The PDK used here is ASAP7 with modified .lib files: the timing, capacitance and power values were changed, while the .lef, .gds and wire RC files are unchanged. All results below are for the modified .lib, and differ from what the original PDK gives.

===== src/rtl/router_pkg.sv =====
// Shared types and default sizing for the packet router.
//   state_t     : header-decode FSM states
//   DEF_*       : default parameter values for the router and its FIFOs
package router_pkg;

  typedef enum logic [1:0] {
    ST_IDLE    = 2'd0,
    ST_FORWARD = 2'd1,
    ST_DROP    = 2'd2
  } state_t;

  localparam int DEF_NPORTS = 4;
  localparam int DEF_DW     = 8;
  localparam int DEF_DEPTH  = 16;

endpackage


===== src/rtl/router_fifo.sv =====
// Per-port synchronous FIFO with registered read data.
//   clk      : clock, rising edge
//   i_rst_n  : asynchronous active-low reset (flushes, clears o_dout)
//   i_push   : write i_din (ignored while o_full)
//   i_din    : write data
//   i_pop    : read request (ignored while o_empty); o_dout updates next cycle
//   o_dout   : last popped byte, held between pops
//   o_full   : DEPTH entries stored
//   o_empty  : no entries stored
module router_fifo #(
  parameter int DW    = 8,
  parameter int DEPTH = 16
) (
  input  logic          clk,
  input  logic          i_rst_n,
  input  logic          i_push,
  input  logic [DW-1:0] i_din,
  input  logic          i_pop,
  output logic [DW-1:0] o_dout,
  output logic          o_full,
  output logic          o_empty
);

  localparam int AW = $clog2(DEPTH);

  logic [DW-1:0] r_mem [DEPTH];
  logic [AW:0]   r_wr_ptr;
  logic [AW:0]   r_rd_ptr;
  logic          w_do_push;
  logic          w_do_pop;

  // Extra pointer MSB distinguishes full from empty when the indices match.
  assign o_empty   = (r_wr_ptr == r_rd_ptr);
  assign o_full    = (r_wr_ptr[AW] != r_rd_ptr[AW]) &&
                     (r_wr_ptr[AW-1:0] == r_rd_ptr[AW-1:0]);
  // Full is judged on current occupancy, so a pop in the same cycle
  // does not make room for a push.
  assign w_do_push = i_push && !o_full;
  assign w_do_pop  = i_pop && !o_empty;

  always_ff @(posedge clk) begin
    if (w_do_push) begin
      r_mem[r_wr_ptr[AW-1:0]] <= i_din;
    end
  end

  always_ff @(posedge clk or negedge i_rst_n) begin
    if (!i_rst_n) begin
      r_wr_ptr <= '0;
      r_rd_ptr <= '0;
      o_dout   <= '0;
    end else begin
      if (w_do_push) begin
        r_wr_ptr <= r_wr_ptr + (AW+1)'(1);
      end
      if (w_do_pop) begin
        r_rd_ptr <= r_rd_ptr + (AW+1)'(1);
        o_dout   <= r_mem[r_rd_ptr[AW-1:0]];
      end
    end
  end

endmodule


===== src/rtl/packet_router_np.sv =====
// Multi-port packet router: decodes a header byte against per-port address
// registers and copies the packet into every matching port FIFO.
//   clk, reset              : clock (rising edge), async active-low reset
//   data, data_status       : byte stream; first high cycle is the header
//   fifo_full               : backpressure, source holds byte while high
//   mem_en/mem_rd_wr/mem_add: address-register access (1=write, 0=read)
//   mem_data/mem_rdata      : write data / registered read data
//   port[i], ready[i], read[i]: per-port pop interface
//   drop_cnt                : saturating count of dropped packets
//   parity_err              : one-cycle pulse after a packet with bad parity
module packet_router_np
  import router_pkg::*;
#(
  parameter int            NPORTS = DEF_NPORTS,
  parameter int            DW     = DEF_DW,
  parameter int            DEPTH  = DEF_DEPTH,
  parameter logic [DW-1:0] BCAST  = '1,
  localparam int           AW     = $clog2(NPORTS)
) (
  input  logic              clk,
  input  logic              reset,
  input  logic [DW-1:0]     data,
  input  logic              data_status,
  output logic              fifo_full,
  input  logic              mem_en,
  input  logic              mem_rd_wr,
  input  logic [AW-1:0]     mem_add,
  input  logic [DW-1:0]     mem_data,
  output logic [DW-1:0]     mem_rdata,
  output logic [DW-1:0]     port [NPORTS],
  output logic [NPORTS-1:0] ready,
  input  logic [NPORTS-1:0] read,
  output logic [15:0]       drop_cnt,
  output logic              parity_err
);

  state_t              r_state;
  state_t              w_next;
  logic [DW-1:0]       r_addr [NPORTS];
  logic [NPORTS-1:0]   r_mask;
  logic [DW-1:0]       r_parity;
  logic [NPORTS-1:0]   w_match;
  logic [NPORTS-1:0]   w_full;
  logic [NPORTS-1:0]   w_empty;
  logic [NPORTS-1:0]   w_push;
  logic [NPORTS-1:0]   w_pop;
  logic                w_accept;
  logic                w_hdr_fwd;
  logic                w_hdr_drop;
  logic                w_end;

  // Address registers and config readback
  always_ff @(posedge clk or negedge reset) begin
    if (!reset) begin
      for (int unsigned i = 0; i < NPORTS; i++) begin
        r_addr[i] <= DW'(i);
      end
      mem_rdata <= '0;
    end else if (mem_en && (int'(mem_add) < NPORTS)) begin
      if (mem_rd_wr) begin
        r_addr[mem_add] <= mem_data;
      end else begin
        mem_rdata <= r_addr[mem_add];
      end
    end
  end

  always_comb begin
    w_match = '0;
    for (int unsigned i = 0; i < NPORTS; i++) begin
      w_match[i] = (data == BCAST) || (r_addr[i] == data);
    end
  end

  // In IDLE the destination is not yet known, so any full FIFO stalls the header.
  always_comb begin
    fifo_full = 1'b0;
    case (r_state)
      ST_IDLE:    fifo_full = |w_full;
      ST_FORWARD: fifo_full = |(w_full & r_mask);
      default:    fifo_full = 1'b0;
    endcase
  end

  assign w_accept = data_status && !fifo_full;

  always_ff @(posedge clk or negedge reset) begin
    if (!reset) begin
      r_state <= ST_IDLE;
    end else begin
      r_state <= w_next;
    end
  end

  always_comb begin
    w_next     = r_state;
    w_push     = '0;
    w_hdr_fwd  = 1'b0;
    w_hdr_drop = 1'b0;
    w_end      = 1'b0;
    case (r_state)
      ST_IDLE: begin
        if (w_accept) begin
          if (|w_match) begin
            w_next    = ST_FORWARD;
            w_push    = w_match;
            w_hdr_fwd = 1'b1;
          end else begin
            w_next     = ST_DROP;
            w_hdr_drop = 1'b1;
          end
        end
      end
      ST_FORWARD: begin
        if (!data_status) begin
          w_next = ST_IDLE;
          w_end  = 1'b1;
        end else if (w_accept) begin
          w_push = r_mask;
        end
      end
      ST_DROP: begin
        if (!data_status) begin
          w_next = ST_IDLE;
          w_end  = 1'b1;
        end
      end
      default: w_next = ST_IDLE;
    endcase
  end

  // Packet bookkeeping: target mask, running parity, drop count, error pulse
  always_ff @(posedge clk or negedge reset) begin
    if (!reset) begin
      r_mask     <= '0;
      r_parity   <= '0;
      drop_cnt   <= '0;
      parity_err <= 1'b0;
    end else begin
      if (w_hdr_fwd) begin
        r_mask <= w_match;
      end
      if (w_accept) begin
        r_parity <= (r_state == ST_IDLE) ? data : (r_parity ^ data);
      end
      if (w_hdr_drop && (drop_cnt != 16'hFFFF)) begin
        drop_cnt <= drop_cnt + 16'd1;
      end
      parity_err <= w_end && (r_parity != '0);
    end
  end

  for (genvar g = 0; g < NPORTS; g++) begin : g_port
    assign ready[g] = ~w_empty[g];
    assign w_pop[g] = read[g] & ~w_empty[g];

    router_fifo #(
      .DW    (DW),
      .DEPTH (DEPTH)
    ) u_fifo (
      .clk     (clk),
      .i_rst_n (reset),
      .i_push  (w_push[g]),
      .i_din   (data),
      .i_pop   (w_pop[g]),
      .o_dout  (port[g]),
      .o_full  (w_full[g]),
      .o_empty (w_empty[g])
    );
  end

endmodule


===== config.mk =====
export PLATFORM = asap7
export DESIGN_NAME = packet_router_np
export DESIGN_NICKNAME = d
export VERILOG_FILES = /design/src/rtl/router_pkg.sv /design/src/rtl/router_fifo.sv /design/src/rtl/packet_router_np.sv
export SDC_FILE = /design/constraint.sdc
export NUM_CORES = 1
export LEC_CHECK = 0
export ABC_AREA = 0
export ABC_CLOCK_PERIOD_IN_PS = 610
export BUFFER_PORTS_ARGS = -buffer_cell BUFx3_ASAP7_75t_R
export CAP_MARGIN = 40
export CORE_MARGIN = 1
export CORE_UTILIZATION = 40
export CORNER = TC
export CTS_CLUSTER_DIAMETER = 25
export DETAILED_ROUTE_END_ITERATION = 7
export MAX_ROUTING_LAYER = M5
export PLACE_DENSITY = 0.66
export SETUP_SLACK_MARGIN = 15.0
export SYNTH_ARGS = -nofsm -noshare
export SYNTH_HDL_FRONTEND = slang
export SYNTH_SLANG_ARGS = --single-unit
export TC_NLDM_LIB_FILES = /design/modified/asap7sc7p5t_AO_RVT_TT_nldm_211120.lib /design/modified/asap7sc7p5t_INVBUF_RVT_TT_nldm_220122.lib /design/modified/asap7sc7p5t_OA_RVT_TT_nldm_211120.lib /design/modified/asap7sc7p5t_SIMPLE_RVT_TT_nldm_211120.lib /design/modified/asap7sc7p5t_SEQ_RVT_TT_nldm_220123.lib
export TNS_END_PERCENT = 50

===== constraint.sdc =====
# times in ps, capacitances in fF
create_clock -name clk -period 610 [get_ports clk]
set_input_delay 91.5 -clock clk [delete_from_list [all_inputs] [get_ports clk]]
set_output_delay 91.5 -clock clk [all_outputs]
set_load 0.5 [all_outputs]

===== asap7_excerpts/config.mk =====
# Some lines of asap7/config.mk
# The design's config.mk overrides what is set with ?=.
export DONT_USE_CELLS          = *x1p*_ASAP7* *xp*_ASAP7*
export DONT_USE_CELLS          += SDF* ICG*
export MIN_ROUTING_LAYER       ?= M2
export MIN_CLK_ROUTING_LAYER   ?= M4
export MAX_ROUTING_LAYER       ?= M7

===== asap7_excerpts/tech.lef =====
# Some lines of asap7/lef/asap7_tech_1x_201209.lef
LAYER M2
  TYPE ROUTING ;
  DIRECTION HORIZONTAL ;
  WIDTH 0.018 ;
  PITCH 0.045 0.036 ;
END M2
LAYER M3
  TYPE ROUTING ;
  DIRECTION VERTICAL ;
  PITCH 0.036 ;
  WIDTH 0.018 ;
END M3
LAYER M4
  TYPE ROUTING ;
  DIRECTION HORIZONTAL ;
  PITCH 0.048 ;
  WIDTH 0.024 ;
END M4
LAYER M5
  TYPE ROUTING ;
  DIRECTION VERTICAL ;
  PITCH 0.048 ;
  WIDTH 0.024 ;
END M5
LAYER M6
  TYPE ROUTING ;
  DIRECTION HORIZONTAL ;
  PITCH 0.064 ;
  WIDTH 0.032 ;
END M6
LAYER M7
  TYPE ROUTING ;
  DIRECTION VERTICAL ;
  PITCH 0.064 ;
  WIDTH 0.032 ;
  TYPE ROUTING ;
  DIRECTION VERTICAL ;
END M7
# Some lines of asap7/lef/asap7sc7p5t_28_R_1x_220121a.lef
SITE asap7sc7p5t
  CLASS CORE ;
  SIZE 0.054 BY 0.270 ;
END asap7sc7p5t

===== asap7_excerpts/setRC.tcl =====
# Some lines of asap7/setRC.tcl
# kohm/um and fF/um, for estimates until the routed wires are extracted.
set_layer_rc -layer M2 -resistance 4.62311E-02 -capacitance 1.84542E-01
set_layer_rc -layer M3 -resistance 3.63251E-02 -capacitance 1.53955E-01
set_layer_rc -layer M4 -resistance 2.03083E-02 -capacitance 1.89434E-01
set_layer_rc -layer M5 -resistance 1.93005E-02 -capacitance 1.71593E-01
set_layer_rc -layer M6 -resistance 1.18619E-02 -capacitance 1.76146E-01
set_layer_rc -layer M7 -resistance 1.25311E-02 -capacitance 1.47030E-01
set_wire_rc -signal -resistance 3.23151E-02 -capacitance 1.73323E-01
set_wire_rc -clock -resistance 5.13971E-02 -capacitance 1.44549E-01

===== asap7_excerpts/modified/cells.lib =====
/* modified .lib: these are not the original PDK's values */
/* An excerpt, not the whole library; the values are the modified ones that the flow read. Cells:
   for some kinds of gate, the type with the most total area after synthesis of run 1. It also
   covers part of the worst setup path after synthesis of run 1. Some of that path's arcs have their
   delay table, with only the index points near the path's slews and loads. Where several tables fit
   an arc's edges, the slowest sets its delay; tables that set no delay on this path are left out.
   Further tables are examples, with their first few index points only. All files have the units and
   conditions of the first. Other cells, attributes and tables are omitted. */
/* /design/modified/asap7sc7p5t_AO_RVT_TT_nldm_211120.lib (modified) */
library (asap7sc7p5t_AO_RVT_TT_nldm_211120) {
  delay_model : table_lookup;
  capacitive_load_unit (1,ff);
  leakage_power_unit : "1pW";
  time_unit : "1ps";
  voltage_unit : "1V";
  input_threshold_pct_fall : 50;
  input_threshold_pct_rise : 50;
  nom_voltage : 0.7;
  output_threshold_pct_fall : 50;
  output_threshold_pct_rise : 50;
  slew_lower_threshold_pct_fall : 10;
  slew_lower_threshold_pct_rise : 10;
  slew_upper_threshold_pct_fall : 90;
  slew_upper_threshold_pct_rise : 90;
  lu_table_template (delay_template_7x7_x1) {
    variable_1 : input_net_transition;
    variable_2 : total_output_net_capacitance;
  }
  power_lut_template (power_template_7x7_x1) {
    variable_1 : input_transition_time;
    variable_2 : total_output_net_capacitance;
  }
  cell (AO21x1_ASAP7_75t_R) {
    area : 0.08748;
    leakage_power () {
      value : 149.24;
    }
    pin (Y) {
      direction : output;
      function : "(A1 * A2) + (B)";
      timing () {
        related_pin : "A2";
        timing_sense : positive_unate;
        timing_type : combinational;
        cell_fall (delay_template_7x7_x1) {
          index_1 ("20, 40, 80");
          index_2 ("1.44, 2.88");
          values ( \
            "17.9183, 21.4662", \
            "21.3637, 25.0351", \
            "26.0994, 29.82" \
          );
        }
      }
      internal_power () {
        related_pin : "B";
        when : "(!A1 * !A2)";
        rise_power (power_template_7x7_x1) {
          index_1 ("5, 10");
          index_2 ("0.72, 1.44");
          values ( \
            "0.104104, 0.10828", \
            "0.0998194, 0.103759" \
          );
        }
      }
    }
    pin (A1) {
      direction : input;
      capacitance : 0.45038;
    }
    pin (A2) {
      direction : input;
      capacitance : 0.461716;
    }
    pin (B) {
      direction : input;
      capacitance : 0.462297;
    }
  }
}
/* /design/modified/asap7sc7p5t_INVBUF_RVT_TT_nldm_220122.lib (modified) */
library (asap7sc7p5t_INVBUF_RVT_TT_nldm_211120) {
  lu_table_template (delay_template_7x7_x1) {
    variable_1 : input_net_transition;
    variable_2 : total_output_net_capacitance;
  }
  power_lut_template (power_template_7x7_x1) {
    variable_1 : input_transition_time;
    variable_2 : total_output_net_capacitance;
  }
  cell (BUFx2_ASAP7_75t_R) {
    area : 0.0729;
    leakage_power () {
      value : 121.419;
    }
    pin (Y) {
      direction : output;
      function : "A";
      timing () {
        related_pin : "A";
        timing_sense : positive_unate;
        timing_type : combinational;
        cell_rise (delay_template_7x7_x1) {
          index_1 ("5, 10");
          index_2 ("2.88, 5.76");
          values ( \
            "22.9541, 29.7265", \
            "24.8901, 31.7866" \
          );
        }
      }
      internal_power () {
        related_pin : "A";
        rise_power (power_template_7x7_x1) {
          index_1 ("5, 10, 20");
          index_2 ("1.44, 2.88, 5.76");
          values ( \
            "0.250262, 0.26223, 0.273037", \
            "0.245013, 0.255987, 0.268226", \
            "0.234088, 0.241093, 0.248952" \
          );
        }
      }
    }
    pin (A) {
      direction : input;
      capacitance : 0.357967;
    }
  }
  cell (INVx1_ASAP7_75t_R) {
    area : 0.04374;
    leakage_power () {
      value : 70.5991;
    }
    pin (Y) {
      direction : output;
      function : "!A";
      timing () {
        related_pin : "A";
        timing_sense : negative_unate;
        timing_type : combinational;
        cell_rise (delay_template_7x7_x1) {
          index_1 ("5, 10");
          index_2 ("0.72, 1.44, 2.88");
          values ( \
            "6.00922, 8.56189, 13.5507", \
            "7.56844, 10.1058, 15.0622" \
          );
        }
      }
    }
    pin (A) {
      direction : input;
      capacitance : 0.564134;
    }
  }
}
/* /design/modified/asap7sc7p5t_OA_RVT_TT_nldm_211120.lib (modified) */
library (asap7sc7p5t_OA_RVT_TT_nldm_211120) {
  lu_table_template (delay_template_7x7_x1) {
    variable_1 : input_net_transition;
    variable_2 : total_output_net_capacitance;
  }
  cell (OA211x2_ASAP7_75t_R) {
    area : 0.11664;
    leakage_power () {
      value : 142.601;
    }
    pin (Y) {
      direction : output;
      function : "(A1 * B * C) + (A2 * B * C)";
    }
    pin (A1) {
      direction : input;
      capacitance : 0.366069;
    }
    pin (A2) {
      direction : input;
      capacitance : 0.387681;
    }
    pin (B) {
      direction : input;
      capacitance : 0.295359;
    }
    pin (C) {
      direction : input;
      capacitance : 0.303341;
    }
  }
  cell (OA21x2_ASAP7_75t_R) {
    area : 0.10206;
    pin (Y) {
      direction : output;
      function : "(A1 * B) + (A2 * B)";
      timing () {
        related_pin : "A1";
        timing_sense : positive_unate;
        timing_type : combinational;
        cell_fall (delay_template_7x7_x1) {
          index_1 ("5, 10, 20");
          index_2 ("2.88, 5.76");
          values ( \
            "29.8067, 36.0588", \
            "31.167, 37.4285", \
            "33.9133, 40.1786" \
          );
        }
      }
    }
    pin (A1) {
      direction : input;
      capacitance : 0.416013;
    }
    pin (A2) {
      direction : input;
      capacitance : 0.438668;
    }
    pin (B) {
      direction : input;
      capacitance : 0.42949;
    }
  }
}
/* /design/modified/asap7sc7p5t_SIMPLE_RVT_TT_nldm_211120.lib (modified) */
library (asap7sc7p5t_SIMPLE_RVT_TT_nldm_211120) {
  lu_table_template (delay_template_7x7_x1) {
    variable_1 : input_net_transition;
    variable_2 : total_output_net_capacitance;
  }
  cell (AND3x1_ASAP7_75t_R) {
    area : 0.08748;
    leakage_power () {
      value : 88.6688;
    }
    pin (Y) {
      direction : output;
      function : "(A * B * C)";
      timing () {
        related_pin : "A";
        timing_sense : positive_unate;
        timing_type : combinational;
        cell_rise (delay_template_7x7_x1) {
          index_1 ("5, 10");
          index_2 ("0.72, 1.44");
          values ( \
            "19.0558, 22.3465", \
            "20.1831, 23.515" \
          );
        }
      }
    }
    pin (A) {
      direction : input;
      capacitance : 0.454111;
    }
    pin (B) {
      direction : input;
      capacitance : 0.425822;
    }
    pin (C) {
      direction : input;
      capacitance : 0.425263;
    }
  }
  cell (NAND2x1_ASAP7_75t_R) {
    area : 0.08748;
    leakage_power () {
      value : 158.75;
    }
    pin (Y) {
      direction : output;
      function : "(!A) + (!B)";
      timing () {
        related_pin : "A";
        timing_sense : negative_unate;
        timing_type : combinational;
        cell_rise (delay_template_7x7_x1) {
          index_1 ("5, 10");
          index_2 ("0.72, 1.44");
          values ( \
            "7.78283, 10.006", \
            "9.06937, 11.3655" \
          );
        }
      }
    }
    pin (A) {
      direction : input;
      capacitance : 0.643619;
    }
    pin (B) {
      direction : input;
      capacitance : 0.643715;
    }
  }
  cell (NOR2x1_ASAP7_75t_R) {
    area : 0.08748;
    leakage_power () {
      value : 128.839;
    }
    pin (Y) {
      direction : output;
      function : "(!A * !B)";
      timing () {
        related_pin : "A";
        timing_sense : negative_unate;
        timing_type : combinational;
        cell_rise (delay_template_7x7_x1) {
          index_1 ("5, 10, 20");
          index_2 ("0.72, 1.44, 2.88");
          values ( \
            "6.55228, 8.53302, 12.4351", \
            "7.6138, 9.61018, 13.5326", \
            "9.2992, 11.5207, 15.4641" \
          );
        }
      }
    }
    pin (A) {
      direction : input;
      capacitance : 1.00136;
    }
    pin (B) {
      direction : input;
      capacitance : 1.01718;
    }
  }
  cell (OR4x1_ASAP7_75t_R) {
    area : 0.10206;
    leakage_power () {
      value : 136.793;
    }
    pin (Y) {
      direction : output;
      function : "(A) + (B) + (C) + (D)";
    }
    pin (A) {
      direction : input;
      capacitance : 0.387514;
    }
    pin (B) {
      direction : input;
      capacitance : 0.358706;
    }
    pin (C) {
      direction : input;
      capacitance : 0.356055;
    }
    pin (D) {
      direction : input;
      capacitance : 0.368701;
    }
  }
  cell (OR5x1_ASAP7_75t_R) {
    area : 0.11664;
    pin (Y) {
      direction : output;
      function : "(A) + (B) + (C) + (D) + (E)";
      timing () {
        related_pin : "D";
        timing_sense : positive_unate;
        timing_type : combinational;
        cell_fall (delay_template_7x7_x1) {
          index_1 ("10, 20");
          index_2 ("0.72, 1.44");
          values ( \
            "52.2415, 57.4213", \
            "54.5454, 59.7048" \
          );
        }
      }
    }
    pin (A) {
      direction : input;
      capacitance : 0.33583;
    }
    pin (B) {
      direction : input;
      capacitance : 0.305284;
    }
    pin (C) {
      direction : input;
      capacitance : 0.304204;
    }
    pin (D) {
      direction : input;
      capacitance : 0.304613;
    }
    pin (E) {
      direction : input;
      capacitance : 0.328864;
    }
  }
  cell (TIEHIx1_ASAP7_75t_R) {
    area : 0.04374;
    leakage_power () {
      value : 0.89437;
    }
    pin (H) {
      direction : output;
      function : "1";
    }
  }
  cell (XNOR2x2_ASAP7_75t_R) {
    area : 0.16038;
    leakage_power () {
      value : 290.941;
    }
    pin (Y) {
      direction : output;
      function : "(A * B) + (!A * !B)";
      timing () {
        related_pin : "B";
        timing_sense : negative_unate;
        timing_type : combinational;
        when : "!A";
        cell_fall (delay_template_7x7_x1) {
          index_1 ("20, 40, 80");
          index_2 ("1.44, 2.88");
          values ( \
            "48.1801, 52.7726", \
            "53.1239, 57.7103", \
            "60.2168, 64.77" \
          );
        }
      }
    }
    pin (A) {
      direction : input;
      capacitance : 0.768397;
    }
    pin (B) {
      direction : input;
      capacitance : 0.742875;
    }
  }
}
/* /design/modified/asap7sc7p5t_SEQ_RVT_TT_nldm_220123.lib (modified) */
library (asap7sc7p5t_SEQ_RVT_TT_nldm_220123) {
  lu_table_template (delay_template_7x7) {
    variable_1 : input_net_transition;
    variable_2 : total_output_net_capacitance;
  }
  power_lut_template (passive_power_template_7x1) {
    variable_1 : input_transition_time;
  }
  cell (DFFHQNx1_ASAP7_75t_R) {
    area : 0.2916;
    leakage_power () {
      value : 225.142;
    }
    pin (QN) {
      direction : output;
      function : "IQN";
      timing () {
        related_pin : "CLK";
        timing_sense : non_unate;
        timing_type : rising_edge;
        cell_rise (delay_template_7x7) {
          index_1 ("5, 10");
          index_2 ("0.72, 1.44");
          values ( \
            "56.7316, 62.6278", \
            "58.8197, 64.7225" \
          );
        }
      }
    }
    pin (CLK) {
      direction : input;
      capacitance : 0.394031;
      internal_power () {
        when : "(!D * !QN)";
        fall_power (passive_power_template_7x1) {
          index_1 ("5, 10, 20");
          values ( \
            "0.958308, 0.952576, 0.942725" \
          );
        }
      }
    }
    pin (D) {
      direction : input;
      capacitance : 0.463822;
    }
    ff (IQN,IQNN) {
      clocked_on : "CLK";
      next_state : "!D";
    }
  }
}

Results with the modified .lib:
---- Word level (Yosys, flattened, before mapping) ----
Memory sizes are Yosys's and may differ from the RTL's. A register that Yosys moved wholly into a read port is not among the register bits.
Index checks and enable logic that the tools add are counted.
Widths: inputs -> output; s select.
word-level totals
  word-level logic and storage cells ...... 142
  input port bits ......................... 27
  output and inout port bits .............. 62
  flip-flop bits (word level) ............. 111
  memories kept ........................... 4
  bits in writable memories ............... 512
cells by class
  bitwise gates (word level) .............. 12
  add/sub/neg operators ................... 9
  reductions and logical operators ........ 42
  mux-type cells .......................... 33
  magnitude comparators ................... 2
  equality and inequality tests ........... 22
memory list
  name                    depth  width  read ports  clocked after memory_dff  wr ports  line               text
  g_port[0].u_fifo.r_mem  16     8      1           1                         1         router_fifo.sv:26  logic [DW-1:0] r_mem [DEPTH];
  g_port[1].u_fifo.r_mem  16     8      1           1                         1         router_fifo.sv:26
  g_port[2].u_fifo.r_mem  16     8      1           1                         1         router_fifo.sv:26
  g_port[3].u_fifo.r_mem  16     8      1           1                         1         router_fifo.sv:26
operator list
  operator               count
  $add 5x1->5 const B    8
  $bwmux 32              1
  $eq 8x8->1             4
  $mux 8                 4
  $eq 5x5->1             4
  $add 16x1->16 const B  1
  $bmux 8 s2             1
  $demux 8 s2            1
  $eq 4x4->1             4
  $logic_and 1x1->1      16
  $mux 1                 16
  $mux 4                 4
  $ne 16x16->1 const B   1
  $logic_not 1->1        13
  $reduce_or 4->1        3
  $eq 8x8->1 const B     1
  $pmux 4 s2             1
  $reduce_bool 8->1      1
  $xor 8x8->8            1
  $mux 2                 3
  $reduce_and 2->1       3
  $not 1->1              5
  $and 1x1->1            4
  $and 4x4->4            1
  12 further kinds       19

---- Longest topological paths before layout ----
Gate-level depths: netlist of run 1.
  depth after elaboration ................. 13
  depth in mapped cells ................... 11
  mapped depth without buffers ............ 7

---- Modules after synthesis ----
Synthesis of run 1 repeated with hierarchy kept, for this count alone.
unflattened totals
  cells, all modules ...................... 3555
  area total of the unflattened synthesis .. 484.100 um2
modules (own cells, without submodules)
  module                               cells an instance  area an instance (um2)  instances
  router_fifo at g_port[1].u_fifo ...  785                105.457                 3
  router_fifo at g_port[0].u_fifo      784                106.653                 1
  packet_router_np                     416                61.076                  1

---- Worst setup path after synthesis of run 1 ----
OpenSTA, ideal clock, no wires.
  path kind ............................... input to register
  start point ............................. input port data[5]
  end point ............................... memory g_port[3].u_fifo.r_mem[4][0]
  path slack .............................. 210.9 ps
  cell stages on the path ................. 9
  buffers on the path ..................... 3
  arrival ................................. 375.7 ps
  cell sequence ........................... BUFx2 -> XNOR2x2 -> OR4x1 -> OA21x2 -> AO21x1 -> BUFx2 -> OR5x1 -> BUFx3 -> AOI21x1
on the way
  cells in the longest elaborated chain, start to end .. 9
RTL lines
  item                            line                     text
  from (decl)                     packet_router_np.sv:22   input logic [DW-1:0] data,
  $eq 8x8->1                      packet_router_np.sv:71   w_match[i] = (data == BCAST) || (r_addr[i] == data);
  $logic_or 1x1->1                packet_router_np.sv:71
  $reduce_or 4->1                 packet_router_np.sv:104  if (|w_match) begin
  $mux 4 *                        packet_router_np.sv:104
  $mux 4 *                        packet_router_np.sv:103  if (w_accept) begin
  $pmux 4 s2 *                    packet_router_np.sv:101  case (r_state)
  $logic_and 1x1->1 *             router_fifo.sv:38        assign w_do_push = i_push && !o_full;
  $mux 1 *                        router_fifo.sv:42        if (w_do_push) begin
  $mux 1 (implied by the code) *  router_fifo.sv:43        r_mem[r_wr_ptr[AW-1:0]] <= i_din;
  to (decl)                       router_fifo.sv:26
Every way passes the cells marked *; elsewhere a longest branch is shown, timed or not.

---- Worst setup path in the final report of run 1 ----
  start point ............................. register g_port[0].u_fifo.r_rd_ptr[3]
  end point ............................... output port fifo_full
on the way
  cells in the longest elaborated chain, start to end .. 5
RTL lines
  item                    line                    text
  from (decl)             router_fifo.sv:28       logic [AW:0] r_rd_ptr;
  from (signal assigned)  router_fifo.sv:57       r_rd_ptr <= r_rd_ptr + (AW+1)'(1);
  $eq 4x4->1 *            router_fifo.sv:35       (r_wr_ptr[AW-1:0] == r_rd_ptr[AW-1:0]);
  $logic_and 1x1->1 *     router_fifo.sv:34       assign o_full = (r_wr_ptr[AW] != r_rd_ptr[AW]) &&
  $and 4x4->4             packet_router_np.sv:80  ST_FORWARD: fifo_full = |(w_full & r_mask);
  $reduce_or 4->1         packet_router_np.sv:80
  $pmux 1 s2 *            packet_router_np.sv:78  case (r_state)
  to (decl)               packet_router_np.sv:24  output logic fifo_full,
Marked as above.

---- Cells and area after synthesis of run 1, for the excerpt's cell types ----
instances and area
  library cell      count  area (um2)
  DFFHQNx1          512    149.299
  BUFx2             456    33.242
  AO21x1            329    28.781
  OA211x2           233    27.177
  NAND2x1           287    25.107
  OA21x2            216    22.045
  AND3x1            225    19.683
  INVx1             382    16.709
  OR4x1             125    12.758
  XNOR2x2           54     8.661
  OR5x1             44     5.132
  NOR2x1            52     4.549
  TIEHIx1           1      0.044
  other types (26)  1038   154.286
  total             3954   507.471

---- Slew, load and delay along the worst setup path after synthesis of run 1 ----
OpenSTA, ideal clock, no wires.
start of the path
  path kind ............................... input to register
  arrival at the input port ............... 91.5 ps
arc by arc
  library cell  pins     edges         input transition (ps)  load (fF)  arc delay (ps)  arrival at the output (ps)
  BUFx2         A -> Y   rise -> rise  0.0                    3.53       22.5            114.0
  XNOR2x2       B -> Y   rise -> fall  21.8                   0.37       45.2            159.2
  OR4x1         D -> Y   fall -> fall  11.0                   0.42       41.2            200.4
  OA21x2        A1 -> Y  fall -> fall  13.5                   3.64       33.8            234.2
  AO21x1        A2 -> Y  fall -> fall  20.3                   2.73       21.1            255.4
  BUFx2         A -> Y   fall -> fall  15.6                   3.37       29.2            284.6
  OR5x1         D -> Y   fall -> fall  17.9                   0.42       51.9            336.5
  BUFx3         A -> Y   fall -> fall  15.9                   6.24       30.3            366.8
  AOI21x1       A2 -> Y  fall -> rise  20.8                   0.46       8.9             375.7
end of the path
  arrival ................................. 375.7 ps
  data required time ...................... 586.6 ps
  path slack .............................. 210.9 ps

Results with the modified .lib:
==> metrics.txt, run 1 <==
status=finished, violations left; failing checks=max-slew violations; PortBufs=88; Post-DP HPWL=7.433 mm; slowest stage delay, CP=between 60 and 70 ps; max-slew violations=76; gr usage total=approximately 13%; Seq/Total Area, Yosys=between 40% and 50%; Switch Pwr=roughly 0.0014 W; drt wl/cell=roughly 2.9 um; Int Pwr=just under 0.005 W; Cell Area, Synth=just over 500 sq um; Layout fillers=5958; vias in the first global route=between 30000 and 40000; Worst EP required=519 ps; clock buffer depth=3; XOR/XNOR Fraction of Synth Area=roughly 3.8%; Pre-Repair DR Iteration Count=6; CTS tree=built; setup violators final=0; Syn Area/Cell=approximately 0.13 sq um; Setup crit end kind=primary output; post-layout min period=578.4 ps; Worst-path clk slew=~16 ps; Register-to-Register Setup Slack=112 ps; CTS H-Tree Depth=2; critical path, cell by cell=BUFx6f > XOR2x2 > OR5x1 > BUFx6f > OA222x2 > AND2x4 > INVx4 > BUFx3; Max Fclk=between 1.5 and 2 GHz; Crit Path Category=register to primary output; RSZ-0062 raised after global routing=false; FF-to-FF path depth=6; routability cong.=roughly 0.63; FF/Latch Area=about 200 sq um; Diodes inserted=0; critical path capture point=fifo_full; root buf cell=BUFx8; Ys Warns=1; core box area=~0.0013 sq mm; crit path DAT=around 500 ps; Placement Rows=~130; Top cell by count, worst path=BUFx6f; grt ovf=0; TNS Setup=0 ps; crit-path max FO=37; DR vias=35140; Die Ht=~38 um; Final nets=3809; CP Launch Point=g_port[0].u_fifo.r_rd_ptr[3]; Initial Utilization=about two fifths; PD cells=between 10000 and 15000 mW/mm^2; Distinct cells, synth=39; largest net degree at the start of global routing=131; combinational power share=between 30% and 40%; largest family of logic cells by synthesized area=compound AO/OA/AOI/OAI gates; Yosys reg bits=approximately 660; chip width=~38 um; first-pass GRT wire length=17.77 mm; Core Util, Final=41.52%; R2R Path End=g_port[2].u_fifo.r_mem[3][2]; Tcrit/Tclk final=94.82%; Layout area overhead=2.971%; reg2reg start=r_state[0]; Hold Path Class=input port to register; Clock Skew=~13 ps; Slowest cell on crit path=DFFASRHQNx1; Max IR drop VDD=4649 uV; area of the multi-input gates=about 250 sq um; max_cap viols=0; antenna viol nets, final=0; I/O pin count=slightly below 90; Syn Inst Count=a little under 4000; # DRC=0; share of cells above drive strength 1=24.12%; clock power share=between 20 and 25%; Least-Margin Pin Slew=~370 ps; Worst-Skew Late Latency=112 ps; CTS sink count=about 660; die area=roughly 0.0014 sq mm; post-synthesis compound-gate area fraction=about a quarter; Routed WL=about 12 mm; sw frac=between 20 and 25%; initial DRC count=between 800 and 900; Adder-Cell Fraction of Synth Area=0%; Reg power frac=around two fifths; slew margin rel.=-14.66%; Static Leak=between 500 and 600 nW; CTS Buf Count=between 40 and 50; post-DR vias/cell=8.467; simple logic cell fraction of the synthesized area=between 20% and 30%; Hold Fails Final Rpt=0; startpoint types=register
layout make-up:
type / instances / share of cell area (%)
Clock inverter: 12 / 0.2679
Sequential cell: 655 / 38.95
Multi-Input combinational cell: 2379 / 47.08
Tap cell: 328 / 1.830
Clock buffer: 78 / 3.781
Inverter: 383 / 3.214
Tie cell: 143 / 1.197
Timing Repair Buffer: 172 / 3.680
sequential cells by signal (all words and copies together), names as in the netlist, 8 cells and up:
| name | cells |
|---|---|
| r_parity | 8 |
| r_addr | 32 |
| g_port.u_fifo.r_wr_ptr | 20 |
| g_port.u_fifo.r_rd_ptr | 20 |
| drop_cnt | 16 |
| g_port.u_fifo.o_dout | 32 |
| mem_rdata | 8 |
| g_port.u_fifo.r_mem | 512 |
worst max-delay path: cells and delay by family (launching register included):
family                    cells  cell delay [ps]
buffers and inverters         4              121
xor gates and xnor gates      1               37
DFF                           1               70
and+or+nand+nor               2               79
AOI/OAI and AO/OA             1               41
layout by cell type (no fill, tap or decap), types with 84 or more instances in the layout:
cell type,instances
AND3x1,225
AND4x1,145
AO21x1,329
BUFx6f,84
AOI21x1,236
DFFASRHQNx1,143
OA211x2,233
DFFHQNx1,512
NAND2x1,287
OR3x1,109
TIEHIx1,143
OA21x2,216
INVx1,382
OR4x1,125
BUFx3,94
timing repair:
| item | 4_1_cts | 5_1_grt |
|---|---|---|
| resized for setup | 1 | 1 |
| endpoints found under the hold margin | 64 | 0 |
| setup endpoints to repair | 1 | 1 |
| hold buffers | 10 | 0 |
| setup buffers | 12 | 3 |
| pin swaps | 0 | 0 |
logic make-up after synthesis:
kind of cell,after synthesis
flip-flops,655
AO/OA/AOI/OAI,1119
other,1
buffers and inverters,919
XOR/XNOR,119
AND/OR/NAND/NOR,1141
how the worst min path moves through the flow:
| stage | startpoint | slack [ps] | cells after the start | end |
|---|---|---|---|---|
| finish | mem_data[4] | 14 | 3 | r_addr[28] |
| global route | mem_data[0] | 5 | 3 | r_addr[16] |
| CTS | mem_data[4] | 4 | 3 | r_addr[12] |
| detailed placement | g_port[3].u_fifo.r_mem[2][5] | 54 | 1 | g_port[3].u_fifo.r_mem[2][5] |
| global placement | g_port[3].u_fifo.r_mem[2][6] | 53 | 1 | g_port[3].u_fifo.r_mem[2][6] |
| floorplan | g_port[3].u_fifo.r_mem[2][5] | 52 | 1 | g_port[3].u_fifo.r_mem[2][5] |
metrics by stage:
stage,power (W),area [sq um],cells,worst slack (ps),hold slack (ps)
global placement,0.004864,498.3,4034,116.8,53.38
floorplan,0.004696,513.7,4096,210.9,52.12
finish,0.006277,522.5,4150,31.60,14.49
global route,0.006400,522.5,4150,16.96,5.365
CTS,0.006256,522.1,4147,21.12,4.245
detailed placement,0.004870,498.4,4035,113.4,53.78
power by group through the flow:
stage	clock, W	combinational [W]	sequential [W]
global route	0.00144	0.00236	0.00261
detailed placement	0	0.00219	0.00268
global placement	0	0.00219	0.00268
CTS	0.00140	0.00225	0.00260
floorplan	0	0.00207	0.00263
finish	0.00139	0.00228	0.00260
synth_stat cells:
library cell | n | area, sq um
INVx1 | 382 | 16.71
AND5x1 | 43 | 5.016
AND3x1 | 225 | 19.68
OR4x1 | 125 | 12.76
AO21x1 | 329 | 28.78
XNOR2x2 | 54 | 8.661
NAND2x1 | 287 | 25.11
BUFx3 | 59 | 5.161
NOR3x1 | 2 | 0.3208
TIEHIx1 | 1 | 0.04374
OA21x2 | 216 | 22.04
AO32x1 | 2 | 0.2333
AND4x1 | 145 | 14.80
AND2x2 | 77 | 6.736
AO22x1 | 1 | 0.1312
AOI21x1 | 236 | 27.53
DFFASRHQNx1 | 143 | 54.21
NOR2x1 | 52 | 4.549
BUFx6f | 10 | 1.458
OA222x2 | 9 | 1.575
NAND3x1 | 3 | 0.4811
BUFx2 | 456 | 33.24
BUFx4 | 2 | 0.2041
OR2x2 | 9 | 0.7873
OR5x1 | 44 | 5.132
XOR2x1 | 10 | 1.750
XNOR2x1 | 16 | 2.799
NAND2x2 | 19 | 2.770
XOR2x2 | 39 | 6.255
AOI22x1 | 9 | 1.312
INVx2 | 1 | 0.05832
AND2x4 | 1 | 0.1458
OAI21x1 | 82 | 9.564
DFFHQNx1 | 512 | 149.3
AO211x2 | 1 | 0.2333
OA211x2 | 233 | 27.18
AO222x2 | 1 | 0.1750
OR3x1 | 109 | 9.535
BUFx4f | 9 | 1.050
routing by layer:
| metal | global-route usage (%) | wire length (um) | up-vias |
|---|---|---|---|
| M2 | 25.53 | 4834 | 19860 |
| M6 | - | 0 | 0 |
| M1 | - | - | 13000 |
| M7 | - | 0 | - |
| M5 | 1.174 | 179 | 0 |
| M4 | 2.168 | 1207 | 172 |
| M3 | 19.46 | 5727 | 2112 |
Note: power is estimated with default switching activity, not from simulation.
==> run 2, diff against run 1 <==
CTS_CLUSTER_SIZE = 20   (was unset)
PLACE_DENSITY = unset   (was 0.66)
PLACE_DENSITY_LB_ADDON = 0.08   (was unset)
Results with the modified .lib:
==> metrics.txt, run 2 (synthesis results as in run 1) <==
die area=0.001415 sq mm (unchanged); Max Fclk=1.813 GHz (+4.9%); slowest stage delay, CP=89 ps (+19 ps); post-layout min period=551.6 ps (-26.84 ps); status=finished, final reports clean; Worst-path clk slew=18 ps (+2 ps); max_cap viols=0 (unchanged); max FFs per register=512 (unchanged); CTS H-Tree Depth=2 (unchanged); grt ovf=0 (unchanged); largest net degree at the start of global routing=131 (unchanged); Post-DP HPWL=8.173 mm (+10%); Final Cell Area=515.3 sq um (-1.4%); Routed WL=13.07 mm (+9.4%); Clock Skew=10.24 ps (-2.842 ps); Placement Rows=131 (unchanged); most frequent cells in the layout=512 x DFFHQNx1, 382 x INVx1, 329 x AO21x1; Tcrit/Tclk final=90.42% (-4.4 points); drt wl/cell=3.172 um (+10%); first-pass GRT wire length=18.82 mm (+5.9%); Hold Fails Final Rpt=0 (unchanged); CTS Buf Count=38 (-21%); startpoint types=register; Slowest cell on crit path=DFFASRHQNx1; Hold Path Class=input port to async pin; clock buffer depth=3 (unchanged); TNS Setup=0 ps (unchanged); Static Leak=494.8 nW (-1.9%); routability cong.=0.6048 (-3.7%); Worst-Skew Late Latency=105 ps (-7 ps); Diodes inserted=0 (unchanged); gr usage total=14.05% (+1.2 points); post-DR vias/cell=8.457 (-0.11%); share of cells above drive strength 1=23.54% (-0.58 points); DP Area=498.4 sq um (about the same); critical path, cell by cell=XOR2x2 > OR5x1 > BUFx6f > OA222x2 > AND2x4 > INVx3 > BUFx3; root buf cell=BUFx8; Worst EP required=519 ps (about the same); CTS sink count=655 (unchanged); Pre-Repair DR Iteration Count=4 (-2); I/O pin count=89 (unchanged); crit path DAT=460 ps (-27 ps); core box area=0.001259 sq mm (unchanged); Crit Path Category=register to primary output; setup violators final=0 (unchanged); max-slew violations=0 (-100%); crit-path max FO=47 (+27%); DR vias=34850 (-0.81%); Layout area overhead=1.546%; Least-Margin Pin Slew=294.5 ps (-72.40 ps); Initial Utilization=40.32% (unchanged); # DRC=0 (unchanged); Setup crit end kind=primary output; CTS tree=built; vias in the first global route=29240 (-2.6%); PD cells=11520 mW/mm^2 (-4.1%); antenna viol nets, final=0 (unchanged); PortBufs=88 (unchanged); slew margin rel.=7.970% (+23 points); Die Ht=37.62 um (unchanged); initial DRC count=851 (-1.6%); RSZ-0062 raised after global routing=false; leading cell type in the layout, fill and taps excluded=DFFHQNx1; Max IR drop VDD=4108 uV (-12%); Post-Route Hold Slack=18.62 ps (+4.129 ps); Final nets=3794 (-0.39%); chip width=37.62 um (unchanged)
[run 2: changes by cell type in the layout (fill, tap and decap cells not counted), sizes merged]
cell	previous run	this run
BUF	250	232
CKINVDC	2	0
INV	393	384
[run 2: cell type report]
class	count	area, sq um
tap	328	9.564
timing repair buffer	167	18.91
sequential	655	203.5
clock inverter	1	0.08748
fill	6251	743.4
tie	143	6.255
inverter	383	16.78
clock buffer	65	14.17
multi-input combinational	2379	246.0
[run 2: final timing paths]
check	from	cells after the start	slack, ps	endpoint
max in group asynchronous	reset	3	419	r_addr[16]
hold reg to reg	g_port[3].u_fifo.r_mem[3][4]	1	54	g_port[3].u_fifo.r_mem[3][4]
min in group clk	mem_data[1]	3	23	r_addr[25]
setup reg to reg	g_port[3].u_fifo.r_wr_ptr[1]	7	97	g_port[2].u_fifo.r_mem[10][2]
setup / recovery	g_port[0].u_fifo.r_rd_ptr[0]	7	58	fifo_full
hold / removal	reset	2	19	g_port[2].u_fifo.o_dout[4]
[run 2: power breakdown]
group	switching (W)	internal, W	total, W
logic	0.000895	0.00138	0.00228
registers	0.000101	0.00249	0.00259
clock network	0.000388	0.000676	0.00106
total	0.00138	0.00455	0.00594
[run 2: stage by stage]
stage / std cells / setup WS, ps / total power, W / utilization, %
6_report: 4121 / 58.43 / 0.005936 / 40.94
4_1_cts: 4110 / 15.66 / 0.005915 / 40.81
3_3_place_gp: 4028 / 112.8 / 0.004896 / 39.52
5_1_grt: 4121 / 36.37 / 0.006076 / 40.94
2_1_floorplan: 4096 / 210.9 / 0.004696 / -
3_5_place_dp: 4032 / 112.7 / 0.004893 / 39.60
[run 2: layer usage]
metal	up-vias	global-route usage, %	routed length, um
M1	12950	-	-
M2	20350	28.30	5813
M3	1393	21.43	6328
M4	160	1.327	715
M5	0	1.518	213
M6	0	-	0
M7	-	-	0
[run 2: critical path, delay by kind of cell, from the launching register on]
kind,cells,cell delay (ps)
and+or+nand+nor,2,76
xor gates and xnor gates,1,49
AOI/OAI and AO/OA,1,38
DFF,1,89
buffers and inverters,3,97
[run 2: repair_timing]
| item | in CTS | in global routing |
|---|---|---|
| resized for setup | 0 | 1 |
| setup buffers | 2 | 11 |
| hold buffers | 10 | 0 |
| hold endpoints to repair | 41 | 0 |
| endpoints found under the setup margin | 1 | 1 |
